<file path="src/rtl/pe_bfly_gen.sv">
// rtl/pe_bfly_gen.sv - handshaked modular butterfly PE (CT / GS / MUL / BYPASS); optional GS halving under macro PE_GS_HALF_EN
module pe_bfly_gen #(
   parameter int DATA_W  = 12,
   parameter int Q       = 3329,
   parameter int MUL_LAT = 3,
   parameter int TAG_W   = 8
) (
   input  logic              clk,
   input  logic              rst,
   input  logic              in_valid,
   output logic              in_ready,
   input  logic [1:0]        in_mode,
   input  logic [DATA_W-1:0] in_a,
   input  logic [DATA_W-1:0] in_b,
   input  logic [DATA_W-1:0] in_w,
   input  logic [TAG_W-1:0]  in_tag,
   output logic              out_valid,
   input  logic              out_ready,
   output logic [DATA_W-1:0] out_x,
   output logic [DATA_W-1:0] out_y,
   output logic [TAG_W-1:0]  out_tag,
   output logic              busy
);
   localparam int LAT = MUL_LAT + 2;
   localparam int PW  = 2 * DATA_W;
   localparam logic [DATA_W:0] QX = (DATA_W+1)'(Q);

   localparam logic [1:0] MODE_CT  = 2'b00;
   localparam logic [1:0] MODE_GS  = 2'b01;
   localparam logic [1:0] MODE_MUL = 2'b10;

   // Operands are already reduced, so one conditional correction suffices.
   function automatic logic [DATA_W-1:0] add_mod(input logic [DATA_W-1:0] x, input logic [DATA_W-1:0] y);
      logic [DATA_W:0] s;
      s = {1'b0, x} + {1'b0, y};
      if (s >= QX) s = s - QX;
      return s[DATA_W-1:0];
   endfunction

   function automatic logic [DATA_W-1:0] sub_mod(input logic [DATA_W-1:0] x, input logic [DATA_W-1:0] y);
      logic [DATA_W:0] d;
      d = {1'b0, x} - {1'b0, y};
      if (x < y) d = d + QX;
      return d[DATA_W-1:0];
   endfunction

   // Exact residue of a full-width product; constant divisor.
   function automatic logic [DATA_W-1:0] red_mod(input logic [PW-1:0] v);
      logic [PW-1:0] r;
      r = v % PW'(Q);
      return DATA_W'(r);
   endfunction

`ifdef PE_GS_HALF_EN
   // v * 2^-1 mod Q: odd values borrow Q (Q odd) to become even before the shift.
   function automatic logic [DATA_W-1:0] half_mod(input logic [DATA_W-1:0] v);
      logic [DATA_W:0] t;
      t = v[0] ? ({1'b0, v} + QX) : {1'b0, v};
      return DATA_W'(t >> 1);
   endfunction
`endif

   logic              adv;
   logic [LAT:1]      vld;
   logic [1:0]        mode_q [1:LAT-1];
   logic [TAG_W-1:0]  tag_q  [1:LAT-1];
   logic [DATA_W-1:0] u_q    [1:LAT-1];   // operand that bypasses the multiplier
   logic [DATA_W-1:0] m_q    [1:LAT-1];   // multiplier operand, also the bypass y value
   logic [DATA_W-1:0] w_q;
   logic [PW-1:0]     mul_full;
   logic [DATA_W-1:0] p_res_q;            // multiplier result, aligned with stage LAT-1
   logic [DATA_W-1:0] u_nx, m_nx;
   logic [DATA_W-1:0] x_nx, y_nx;

   assign adv       = !vld[LAT] || out_ready;
   assign in_ready  = adv;
   assign out_valid = vld[LAT];
   assign busy      = |vld;
   assign mul_full  = PW'(m_q[1]) * PW'(w_q);

   // Stage 1 pre-add/sub: choose what feeds the multiplier and what goes around it.
   always_comb begin
      u_nx = in_a;
      m_nx = in_b;
      case (in_mode)
         MODE_GS: begin
            u_nx = add_mod(in_a, in_b);
            m_nx = sub_mod(in_a, in_b);
         end
         MODE_MUL: begin
            u_nx = in_b;
            m_nx = in_a;
         end
         default: ;
      endcase
   end

   // Stage LAT post-add/sub (and halving for GS when enabled).
   always_comb begin
      x_nx = u_q[LAT-1];
      y_nx = m_q[LAT-1];
      case (mode_q[LAT-1])
         MODE_CT: begin
            x_nx = add_mod(u_q[LAT-1], p_res_q);
            y_nx = sub_mod(u_q[LAT-1], p_res_q);
         end
         MODE_GS: begin
`ifdef PE_GS_HALF_EN
            x_nx = half_mod(u_q[LAT-1]);
            y_nx = half_mod(p_res_q);
`else
            x_nx = u_q[LAT-1];
            y_nx = p_res_q;
`endif
         end
         MODE_MUL: begin
            x_nx = p_res_q;
            y_nx = u_q[LAT-1];
         end
         default: ;
      endcase
   end

   // Valid bits and output register: reset clears them, otherwise they move only on advance.
   always_ff @(posedge clk) begin
      if (rst) begin
         vld     <= '0;
         out_x   <= '0;
         out_y   <= '0;
         out_tag <= '0;
      end else if (adv) begin
         vld     <= {vld[LAT-1:1], in_valid};
         out_x   <= x_nx;
         out_y   <= y_nx;
         out_tag <= tag_q[LAT-1];
      end
   end

   // Payload shift register for stages 1..LAT-1; contents are qualified by vld.
   always_ff @(posedge clk) begin
      if (adv) begin
         mode_q[1] <= in_mode;
         tag_q[1]  <= in_tag;
         u_q[1]    <= u_nx;
         m_q[1]    <= m_nx;
         w_q       <= in_w;
         for (int i = 2; i < LAT; i++) begin
            mode_q[i] <= mode_q[i-1];
            tag_q[i]  <= tag_q[i-1];
            u_q[i]    <= u_q[i-1];
            m_q[i]    <= m_q[i-1];
         end
      end
   end

   generate
      if (MUL_LAT == 1) begin : g_mul_one
         // Single multiplier stage: multiply and reduce together.
         always_ff @(posedge clk) begin
            if (adv) p_res_q <= red_mod(mul_full);
         end
      end else begin : g_mul_multi
         logic [PW-1:0] prod_q [0:MUL_LAT-2];
         // Product first, delay through spare stages, reduce in the last multiplier stage.
         always_ff @(posedge clk) begin
            if (adv) begin
               prod_q[0] <= mul_full;
               for (int i = 1; i < MUL_LAT-1; i++) prod_q[i] <= prod_q[i-1];
               p_res_q <= red_mod(prod_q[MUL_LAT-2]);
            end
         end
      end
   endgenerate
endmodule

</file>
<file path="config.mk">
export PLATFORM = asap7
export DESIGN_NAME = pe_bfly_gen
export DESIGN_NICKNAME = d
export VERILOG_FILES = /design/src/rtl/pe_bfly_gen.sv
export SDC_FILE = /design/constraint.sdc
export NUM_CORES = 1
export LEC_CHECK = 0
export BUFFER_PORTS_ARGS = -buffer_cell BUFx2_ASAP7_75t_R
export CAP_MARGIN = 40
export CORE_MARGIN = 1
export CORE_UTILIZATION = 40
export CORNER = TC
export DETAILED_ROUTE_END_ITERATION = 7
export GPL_TIMING_DRIVEN = 0
export MAX_ROUTING_LAYER = M5
export SYNTH_ARGS = -nofsm -noshare
export SYNTH_HDL_FRONTEND = slang
export SYNTH_SLANG_ARGS = --single-unit
</file>
<file path="constraint.sdc">
# times in ps, capacitances in fF
create_clock -name clk -period 2920 [get_ports clk]
set_input_delay 146 -clock clk [delete_from_list [all_inputs] [get_ports clk]]
set_output_delay 146 -clock clk [all_outputs]
set_load 0.5 [all_outputs]
</file>
=== Word-level counts from Yosys, hierarchy flattened ===
Memory sizes are Yosys's and may differ from the RTL's. A register that Yosys moved wholly into a read port is not among the register bits.
Index checks and enable logic that the tools add are counted.

* Register bits: 53
* RAM bits: 184
* Bits of input ports: 50
* Output and inout bits: 35
* Memories kept: 5

* $add $sub $neg: 8
* $mul: 1
* Divide/modulo/power cells: 1
* Order comparisons: 4
* Equality and inequality tests: 4
* Mux-type cells: 10
* Reductions and logical operators: 4

{| class="wikitable"
|+ Memories
! name !! words !! width !! rd ports !! clocked after memory_dff !! wr ports !! line !! source
|-
| g_mul_multi.prod_q || 2 || 24 || 2 || 0 || 2 || 163 || <nowiki>logic [PW-1:0] prod_q [0:MUL_LAT-2];</nowiki>
|-
| m_q || 4 || 12 || 4 || 0 || 4 || 68 || <nowiki>logic [DATA_W-1:0] m_q [1:LAT-1];</nowiki>
|-
| u_q || 4 || 12 || 4 || 0 || 4 || 67 || <nowiki>logic [DATA_W-1:0] u_q [1:LAT-1];</nowiki>
|-
| tag_q || 4 || 8 || 4 || 1 || 4 || 66 || <nowiki>logic [TAG_W-1:0] tag_q [1:LAT-1];</nowiki>
|-
| mode_q || 4 || 2 || 4 || 0 || 4 || 65 || <nowiki>logic [1:0] mode_q [1:LAT-1];</nowiki>
|}

{| class="wikitable"
|+ Operator list
! cell !! count
|-
| one-hot mux 12 bit (2 select lines) || 3
|-
| 2-to-1 mux 12 bit || 4
|-
| one-hot mux 12 bit (3 select lines) || 1
|-
| adder 12 x 12 -> 13 bit || 2
|-
| greater-or-equal comparator 13 x 12 -> 1 bit, second input constant || 2
|-
| adder 12 bit, second input constant || 2
|-
| < comparator 12 bit || 2
|-
| modulo 24 x 12 -> 24 bit, second input constant || 1
|-
| multiplier 12 x 12 -> 24 bit || 1
|-
| subtractor 12 bit || 2
|-
| subtractor 12 bit, second input constant || 2
|-
| OR reduction 5 bit || 1
|-
| equality test 2 x 1 -> 1 bit, second input constant || 2
|-
| equality test 2 bit, second input constant || 2
|-
| zero test 2 bit || 1
|-
| 2-to-1 mux 1 bit || 2
|-
| zero test 1 bit || 1
|-
| logical OR 1 bit || 1
|}

=== Longest topological paths before layout ===
Gate-level depths: netlist of the first run.
An unclocked memory read counts as a cell.

* Word-level depth: 5
* Mapped depth: 59

=== Worst setup path after synthesis of the first run ===
OpenSTA, ideal clock, no wires.

* Path kind: flip-flop to flip-flop
* From: memory g_mul_multi.prod_q[0][41] in the netlist's numbering
* To: register p_res_q[3]
* Setup time: 20.4 ps
* Arrival: 1756.2 ps
* Setup slack: 1143.4 ps
* Stages on the path, launching flop included: 52
* Path buffers: 7
* Period minus slack after synthesis: 1776.6 ps
* Cells stage by stage: DFFHQNx1 > AND4x2 > AND3x4 > OA21x2 > OR4x1 > BUFx6f > AOI221x1 > AND3x1 > OR4x1 > AO221x1 > OR2x2 > AND3x1 > OR4x1 > AO221x1 > AOI211x1 > AND5x2 > AOI211x1 > OA21x2 > [... 16 more ...] > OR4x1 > OA21x2 > OR3x2 > AND4x1 > BUFx3 > AND3x1 > BUFx6f > OA211x2 > XNOR2x2 > AO31x2 > AO21x2 > AND4x2 > NAND3x2 > AO21x1 > BUFx6f > BUFx12f > NAND2x1 > AO221x1

{| class="wikitable"
|+ RTL lines
! item !! line !! source
|-
| from (decl) || 163 ||
|-
| to (signal assigned) || 169 || <nowiki>p_res_q <= red_mod(prod_q[MUL_LAT-2]);</nowiki>
|-
| to (decl) || 71 || <nowiki>logic [DATA_W-1:0] p_res_q;</nowiki>
|}

==> metrics list, run 1 <==
* Hold WC Path Type: flop to flop
- In the final layout, the share of cells above drive strength 1 is 38.62%.
- At the pin with the least slew margin, the transition time is 200.3 ps.
- Largest net degree at the start of global routing: 25
- CTS Root Buffer Type: BUFx8_ASAP7_75t_R
- After detailed routing, the average wire length per cell comes to 2.452 um.
* Synthesized-area fraction occupied by xor and xnor cells: 10.85%
* Top cell by count, worst path: BUFx6f_ASAP7_75t_R
* Most common cell after layout, fill and taps aside: INVx1_ASAP7_75t_R
- I/O pin count: 85
- The floorplan step set the die height to 30.79 um.
* Crit path max-delay cell type: DFFHQNx1_ASAP7_75t_R
- From synthesis to final layout, the design area changed by 6.376%.
* Distinct cell type count of the synthesized netlist: 55
- The number of antenna diodes in the final layout is 0.
- Buffers placed on the I/O ports in this run total a little over 80.
- TritonCTS built the clock tree.
* Clk pin slew, worst setup/hold paths: about 19 ps
* Simple-gate share of the synthesized area: 24.47%
* Number of warnings reported in the yosys synthesis log: 7
* Flip-flop and latch area: 71.44 um^2
- The floorplan step defined a core boundary enclosing between 800 and 900 um^2.
* Final-report max-slew violation count: 0
* Result of the run: completed
* Main combinational cell family by area after synthesis: compound AO/OA/AOI/OAI gates
- Sequential cells were found to cover 21.55% of the synthesized design area.
- The synthesized netlist devotes 10.14% of its cell area to adder and majority cells.
- Max-cap violations in this run came to 0.
* Most frequent cells in the layout: INVx1_ASAP7_75t_R, DFFHQNx1_ASAP7_75t_R, BUFx2_ASAP7_75t_R, AND2x2_ASAP7_75t_R, NOR2x1_ASAP7_75t_R
* Latest clock arrival within the worst-skew pair: 90 ps
* Synthesized instance count: roughly 2700
- Once detail routing completed, the nets flagged for antenna violations numbered 0.
- Clock sinks: 245
* GR Overflow Total: 0
* Chip Width: 30.79 um
- Achievable clock frequency: 520.4 MHz
- Period Utilization, post-route: 65.81%
* Maximum clock skew at final layout: about 10 ps
- HPWL reported at the end of detailed placement: 6200 um
* Mean instance size in the synthesized netlist: 0.1232 um^2
- Required time of the worst setup path: roughly 3000 ps
- Largest area contributor in the synthesized netlist: DFFHQNx1_ASAP7_75t_R
- STA classifies the critical path endpoint as a flop.
* Number of DRC violations after detailed-routing iteration 0: 603
- Of the post-synthesis cell area, the dominant cell type holds between 20 and 25%.
* Arrival time at the worst endpoint: 1995 ps
- In the routed design, unresolved DRC markers number 0.
- Compound-Gate Fraction of Synth Area: roughly 25%
* Area of the die: around 950 um^2
- Post-CTS Setup Bufs: 0
- Total Wirelength: 7524 um
- Routability cong.: 0.6676
- After floorplanning, the core was divided into 106 placement rows.
- Synth area leaders: DFFHQNx1_ASAP7_75t_R, XNOR2x2_ASAP7_75t_R, FAx1_ASAP7_75t_R, AND2x2_ASAP7_75t_R, NOR2x1_ASAP7_75t_R
- Critical setup path kind: flop to flop
* Total of hold buffers inserted after clock tree synthesis: 0
* Kind of start point of the critical path: flop
- The number of clock buffers added by TritonCTS is 16.
- The clock passes through at most 3 buffers.
* Share of synthesized flip-flops with an asynchronous set or reset: 0%
* RSZ-0062 raised after global routing: no
- Across every metal layer, demand over resource in global routing totals about an eighth.
* Starting utilization of the core area: 40.33%
- Register bit total from synthesis: 245
- Predominant post-synthesis flop cell: DFFHQNx1_ASAP7_75t_R
- Post-route setup TNS: 0 ps
- Net count reported at finish: 2961
- Router iterations before antenna repair: 4
* Wire length of the first global-routing pass: 11710 um
* Combined area of the multi-input logic cells: 233.7 um^2
- Number of fillers in the final layout: between 4000 and 5000
- After layout, the minimum clock period comes to around 1900 ps.
* Area of the mapped netlist: 331.6 um^2
- Slew Limit Headroom: between 30% and 40%
* Resize count post-CTS: 0
- CTS built an H-tree with a depth of 1.
- Via count of the first global-routing pass: 21834
- Via count of the routed design: 23612
- Synthesis produced a netlist with a net count of 2860.
- Post-DR vias/cell: between 7 and 8
- Maximum fanout encountered on the critical timing path: 10
* Final setup violation count: 0
- Final Hold Vio Count: 0
- Slowest stage delay, CP: 75 ps
## registers in the layout, summed over array words and instances, names as in the netlist
register            count
w_q                    12
g_mul_multi.prod_q     48
u_q                    48
p_res_q                12
out_tag                 8
mode_q                  8
vld                     5
out_x                  12
m_q                    48
out_y                  12
tag_q                  32
## Yosys cell counts, types with 71 or more instances
master / n
NOR2x1_ASAP7_75t_R: 185
OR3x1_ASAP7_75t_R: 72
BUFx2_ASAP7_75t_R: 135
FAx1_ASAP7_75t_R: 119
AND2x2_ASAP7_75t_R: 191
INVx1_ASAP7_75t_R: 317
XNOR2x2_ASAP7_75t_R: 161
DFFHQNx1_ASAP7_75t_R: 245
AOI21x1_ASAP7_75t_R: 116
NAND2x1_ASAP7_75t_R: 163
AND3x1_ASAP7_75t_R: 74
MAJx2_ASAP7_75t_R: 71
AO21x1_ASAP7_75t_R: 166
OA21x2_ASAP7_75t_R: 129
## final cells by class
type,count,area share (%)
tap,266,2.199
buffer,156,3.551
sequential,245,20.25
timing repair buffer,83,1.715
clock buffer,19,1.430
clock inverter,9,0.6490
inverter,318,3.948
multi-input combinational,1972,66.25
## layer usage
metal	vias to the layer above	routed length (um)	global-route usage, %	part of all wire (%)
M7	-	0	-	0
M1	9061	-	-	-
M6	0	0	-	0
M4	105	512	1.188	6.8
M2	13385	3136	23.20	42
M3	1061	3749	19.52	50
M5	0	126	1.263	1.7
## path summary, 6_finish.rpt
path / start / end / slack (ps) / cells past startpoint
worst max register to register: g_mul_multi.prod_q[0][41] / p_res_q[3] / 998 / 51
worst min-delay path: tag_q[3][3] / tag_q[4][3] / 47 / 1
worst max-delay path: g_mul_multi.prod_q[0][41] / p_res_q[3] / 998 / 51
worst min register to register: tag_q[3][3] / tag_q[4][3] / 47 / 1
## critical path, delay by kind of cell, from the launching register on
| family | cells | cell delay (ps) |
|---|---|---|
| flops | 1 | 75 |
| buf+inv | 7 | 159 |
| xor+xnor | 2 | 75 |
| simple gates | 24 | 962 |
| compound gates | 18 | 615 |
## cells by family after synthesis
| family | count (synthesis) |
|---|---|
| AO/OA/AOI/OAI | 686 |
| buffers and inverters | 474 |
| XOR/XNOR | 224 |
| adder cells (fa/ha/maj) | 190 |
| flip-flops | 245 |
| AND/OR/NAND/NOR | 872 |
## metrics by stage
stage / hold slack, ps / cells / setup WS, ps / util (%) / instance area (um^2)
after CTS: 47.75 / 3068 / 1016 / 42.90 / 352.7
after detailed placement: 51.80 / 3040 / 1018 / 42.01 / 345.4
after global routing: 49.76 / 3068 / 946.5 / 42.90 / 352.7
final: 47.04 / 3068 / 998.2 / 42.90 / 352.7
after floorplan: 50.67 / 2691 / 1143 / - / 331.6
after global placement: 51.76 / 3040 / 1017 / 42.01 / 345.4
Power of run 1 is left out: the tool's default activity adds up to more than one toggle a clock period on the data nets, which glitch-free logic cannot reach.
==> run 2, diff against run 1 <==
clock period = 1820 ps   (was 2920 ps; I/O delays follow)
==> metrics list, run 2 (synthesized netlist as in run 1, its figures left out) <==
- Y dimension of the die: roughly 30 um
- Via count of the routed design: 23965
* Final-report max-slew violation count: 0
- Total GRT Usage: 12.23%
- Post-detailed-route count of antenna-violating nets: 0
- Fin crit period: 1780 ps
* Clock buffer depth: 3
- The core region is 822.2 um^2.
* CTS Root Buffer Type: BUFx8_ASAP7_75t_R
- Total placed instance area: 345.4 um^2
* Flip-flop and latch area: approximately 70 um^2
* Arrival time at the worst endpoint: 1856 ps
- In the final layout, the registers with the most flip-flops are g_mul_multi.prod_q (48), m_q (48), u_q (48).
* Wire length of the first global-routing pass: 11760 um
- For this configuration, the core starts out at a cell density of between 40% and 50%.
- Clock sinks: 245
- Post-DR vias/cell: around 7.7
- Most common cell after layout, fill and taps aside: INVx1_ASAP7_75t_R
- Among the stages of the critical path, the cell type that occurs most often is BUFx6f_ASAP7_75t_R.
- The floorplan has 106 rows.
- Share of final-layout standard cells stronger than drive strength 1: 41.03%
* Count of max-cap constraint violations: 0
- Between clock sinks in the finished design, the worst skew comes to 11.75 ps.
* Number of fillers in the final layout: ~4100
* Maximum fanout encountered on the critical timing path: 10
- For this block, wires on M2 add up to 3126 um.
* Routed length per instance: 2.423 um
* Required time of the worst setup path: 1896 ps
- Final core area utilization: between 40% and 50%
* Slew at the pin closest to its max-slew limit: 208.5 ps
* Total non-filler cell area in the finished layout: ~360 um^2
* Slowest stage delay, CP: 74 ps
- GR Overflow Total: 0
- Area of the die: 948.1 um^2
- Counting tap cells, the placed design contains a total of roughly 3000 instances.
- Syn-to-layout area delta: 8.544%
- After detailed routing, the M4 layer carries between 500 and 600 um of wire.
- The run finished with clean final reports.
- The repair_antennas step left the layout with diodes totalling 0.
* Chip Width: 30.79 um
* Cts bufs inserted: 16
* Clk pin slew, worst setup/hold paths: ~23 ps
- Largest delay contributor family on the critical path: compound AO/OA/AOI/OAI gates
- In this run, post-CTS hold repair placed 0 buffers.
- For this run, the detailed router's first-pass iteration total came to 6.
- In this run, the number of DRC markers left after iteration 0 of detailed routing was 570.
* Number of buffers and inverters on the critical path: 12
- Summing all multi-input logic gate instances after layout gives 234.7 um^2.
* Final setup violation count: 0
- Entering global routing, the biggest net connects 25 pins.
- TritonCTS built the clock tree.
* Flop-to-flop setup slack: 40 ps
* Port bufs: 83
* Period Utilization, post-route: between 90% and 100%
- Critical setup path kind: flop to flop
- In this run the tightest slew margin relative to its limit is 34.85%.
* Non-filler cells in the finished layout: 3132
- Final Hold Vio Count: 0
- The library cells used most frequently in the layout, excluding fill and tap cells, are INVx1_ASAP7_75t_R, DFFHQNx1_ASAP7_75t_R, BUFx2_ASAP7_75t_R, AND2x2_ASAP7_75t_R, NOR2x1_ASAP7_75t_R.
- STA classifies the critical path endpoint as a flop.
- Worst hold slack after final layout: 24.04 ps
- Routability cong.: 0.6676
- Total M3 wirelength after detailed routing: 3795 um
* Residual DRC: 0
* Kind of start point of the critical path: flop
* H-tree depth: 1
* Hold WC Path Type: input port to flop
- I/O pin count: between 80 and 90
- Crit path max-delay cell type: DFFHQNx2_ASAP7_75t_R
* HPWL reported at the end of detailed placement: slightly above 6000 um
- The routed design has between 7000 and 8000 um of wire.
* Latest clock arrival within the worst-skew pair: 91 ps
* Achievable clock frequency: 561.9 MHz
- Net count reported at finish: 3025
- The via count of the first global-routing pass was 21971.
run 2: cell count changes in the layout (fill, tap and decap cells not counted), moves of 5 or more:
cell                before  now
BUFx3_ASAP7_75t_R        8   72
BUFx2_ASAP7_75t_R      220  213
BUFx6f_ASAP7_75t_R      11   18
AND4x1_ASAP7_75t_R      40   34
AND4x2_ASAP7_75t_R       2    8
AND3x1_ASAP7_75t_R      74   69
AO21x1_ASAP7_75t_R     166  161
AO21x2_ASAP7_75t_R       3    8
run 2: layout make-up:
type | instances | area share (%)
Buffer | 155 | 3.565
Clock buffer | 19 | 1.402
Timing Repair Buffer | 148 | 3.293
Sequential cell | 245 | 19.86
Clock inverter | 9 | 0.6360
Multi-Input combinational cell | 1972 | 65.22
Tap cell | 266 | 2.155
Inverter | 318 | 3.873
run 2: what timing repair did:
item / 4_1_cts / 5_1_grt
hold endpoints to repair: 0 / 0
setup endpoints to repair: 12 / 12
setup buffers: 23 / 42
gates resized for setup: 18 / 25
pin swaps: 17 / 47
run 2: stage by stage:
step	TNS, ps	setup WS [ps]
after CTS	0	0.7485
after global routing	-6.271	-3.233
after floorplan	0	43.38
final	0	40.40
after global placement	-778.4	-83.21
after detailed placement	-797.6	-82.30
run 2: per-layer routing:
metal	GRT usage [%]	up-vias	share of wire [%]
M5	1.268	0	1.6
M4	1.248	109	7.2
M6	-	0	0
M3	19.62	1141	50
M2	23.25	13528	41
M7	-	-	0
M1	-	9187	-
run 2: worst paths after layout:
check                            start          end  cells after the start
max          g_mul_multi.prod_q[0][47]  p_res_q[11]                     55
min                            in_w[0]       w_q[0]                      2
max reg2reg  g_mul_multi.prod_q[0][47]  p_res_q[11]                     55
min reg2reg                 m_q[0][37]   m_q[0][49]                      1
Power of run 2 is left out for the same reason.
==> run 3, diff against run 2 <==
CORE_ASPECT_RATIO = 0.6   (was not set)
PLACE_DENSITY = 0.54   (was not set)
SETUP_SLACK_MARGIN = 5.0   (was not set)
==> metrics list, run 3 (synthesized netlist as in run 1, its figures left out) <==
* Hold WC Path Type: input port to flop
* Total non-filler cell area in the finished layout: 361.5 um^2
- Clock sinks: 245
* Wire length of the first global-routing pass: 12350 um
* Number of fillers in the final layout: between 4000 and 5000
- Most common cell after layout, fill and taps aside: INVx1_ASAP7_75t_R
* Post-route setup TNS: 0 ps
* Crit path max-delay cell type: OR5x1_ASAP7_75t_R
* Total of hold buffers inserted after clock tree synthesis: 0
- Across every metal layer, demand over resource in global routing totals 13.21%.
- Most frequent cells in the layout: INVx1_ASAP7_75t_R, DFFHQNx1_ASAP7_75t_R, BUFx2_ASAP7_75t_R, AND2x2_ASAP7_75t_R, NOR2x1_ASAP7_75t_R
- In the post-route analysis, the smallest setup slack over all paths is 38.42 ps.
* Total placed instance area: roughly 340 um^2
- Among the stages of the critical path, the cell type that occurs most often is BUFx6f_ASAP7_75t_R.
- For this run, the slowest stage of the critical path takes just under 70 ps.
- The number of hold violations in the final report is 0.
- Count of max-cap constraint violations: 0
- After clock tree synthesis, the clock-pin slew on the worst setup and hold paths is 17 ps.
- The initialized floorplan defines 82 standard-cell rows.
* Core ar.: 821.4 um^2
- In the final layout, the share of cells above drive strength 1 is 42.19%.
* Post-detailed-route count of antenna-violating nets: 0
- In this design, the largest share of critical-path delay is due to compound AO/OA/AOI/OAI gates.
- In the final design database the tool counted 3069 nets.
* Via count of the first global-routing pass: 21740
* Kind of start point of the critical path: flop
- Post-DR vias/cell: between 8 and 9
* Residual DRC: 0
- Data arrives at the worst endpoint at 1852 ps.
* Starting utilization of the core area: approximately 40%
- After the first detailed-routing iteration, the DRC count stood at 649.
* Number of antenna repair diodes: 0
- Number of buffers and inverters on the critical path: 11
- Setup violations remaining at the end of the flow were counted as 0.
- Achievable clock frequency: between 500 and 600 MHz
- CTS Root Buffer Type: BUFx8_ASAP7_75t_R
- Maximum fanout encountered on the critical timing path: 10
* Routability cong.: approximately 0.66
- Maximum clock skew at final layout: 8.115 ps
* Period Utilization, post-route: 97.89%
- At the placement stage, the worst setup path has a slack of -105.7 ps.
- For the worst-skew pair, the clock arrives at the later sink with an insertion delay of 86 ps.
* Largest registers: g_mul_multi.prod_q (48), m_q (48), u_q (48)
- Result of the run: completed
- Relative to the synthesized area, the layout overhead comes to 9.036%.
- Detailed placement ended at an HPWL of 6717 um.
- The final max-slew violation count was 0.
- During placement, the flow inserted port buffers numbering 83.
- In this run the number of H-tree levels came out at 1.
* TritonCTS clock tree: built
- Clock buffer depth: 3
* Critical setup path kind: flop to flop
- In this run the tightest slew margin relative to its limit is 48.15%.
* Type of destination of the critical path: flop
- After detailed routing, the average wire length per cell comes to about 2.7 um.
* Largest net degree at the start of global routing: 26
- The floorplan step defined a die boundary enclosing 951.8 um^2.
- After layout, the minimum clock period comes to 1782 ps.
- Router iterations before antenna repair: 4
- Cts bufs inserted: 15
- Measured along the y axis, the die boundary spans around 24 um.
* Via count of the routed design: approximately 25000
* Slew at the pin closest to its max-slew limit: roughly 170 ps
- From left edge to right edge, the die measures between 30 and 40 um.
- GR Overflow Total: 0
* Total Wirelength: 8274 um
- Required time of the worst setup path: 1890 ps
- I/O pin count: 85
run 3: changes by cell type in the layout (fill, tap and decap cells not counted), sizes merged:
| cell | before | now |
|---|---|---|
| BUF | 322 | 369 |
| CKINVDC | 6 | 2 |
| INV | 321 | 320 |
run 3: worst paths after layout:
| path | start | end | slack (ps) | cells past startpoint |
|---|---|---|---|---|
| max | g_mul_multi.prod_q[0][44] | p_res_q[3] | 38 | 54 |
| min | in_tag[3] | tag_q[1][3] | 29 | 2 |
| max reg2reg | g_mul_multi.prod_q[0][44] | p_res_q[3] | 38 | 54 |
| min reg2reg | tag_q[3][1] | tag_q[4][1] | 45 | 1 |
run 3: stage by stage:
step	hold slack (ps)	utilization [%]	instances
6_report	29.23	44.02	3114
5_1_grt	25.01	44.02	3114
4_1_cts	25.65	43.06	3040
3_5_place_dp	51.84	41.84	2980
3_3_place_gp	51.78	41.84	2980
2_1_floorplan	50.67	-	2691
run 3: worst register-to-register path, delay by kind of cell (launching register included):
family / cells / stage delay, ps
AO/OA/AOI/OAI: 23 / 691
buffers and inverters: 11 / 256
flip-flops: 1 / 53
AND/OR/NAND/NOR: 17 / 666
XOR/XNOR: 3 / 101
run 3: repair_timing:
action | 4_1_cts | 5_1_grt
pin swaps | 33 | 67
gates cloned | 0 | 2
endpoints found under the setup margin | 12 | 12
setup buffers | 35 | 72
gates resized for setup | 25 | 37
run 3: final cells by class:
type                            count  area [um^2]  share of cell area (%)
Clock buffer                       21        5.118                   1.415
Buffer                            156        13.19                   3.650
Sequential cell                   245        71.51                   19.78
Tap cell                          206        6.007                   1.661
Timing Repair Buffer              192        15.63                   4.323
Inverter                          318        13.94                   3.855
Multi-Input combinational cell   1972        235.2                   65.05
Clock inverter                      4       0.9623                  0.2662
run 3: layer usage:
metal	routed length [um]	track usage, %
M2	4084	29.97
M3	3320	16.72
M4	763	2.368
M5	105	0.8058
M6	0	-
M7	0	-
Power of run 3 is left out for the same reason.
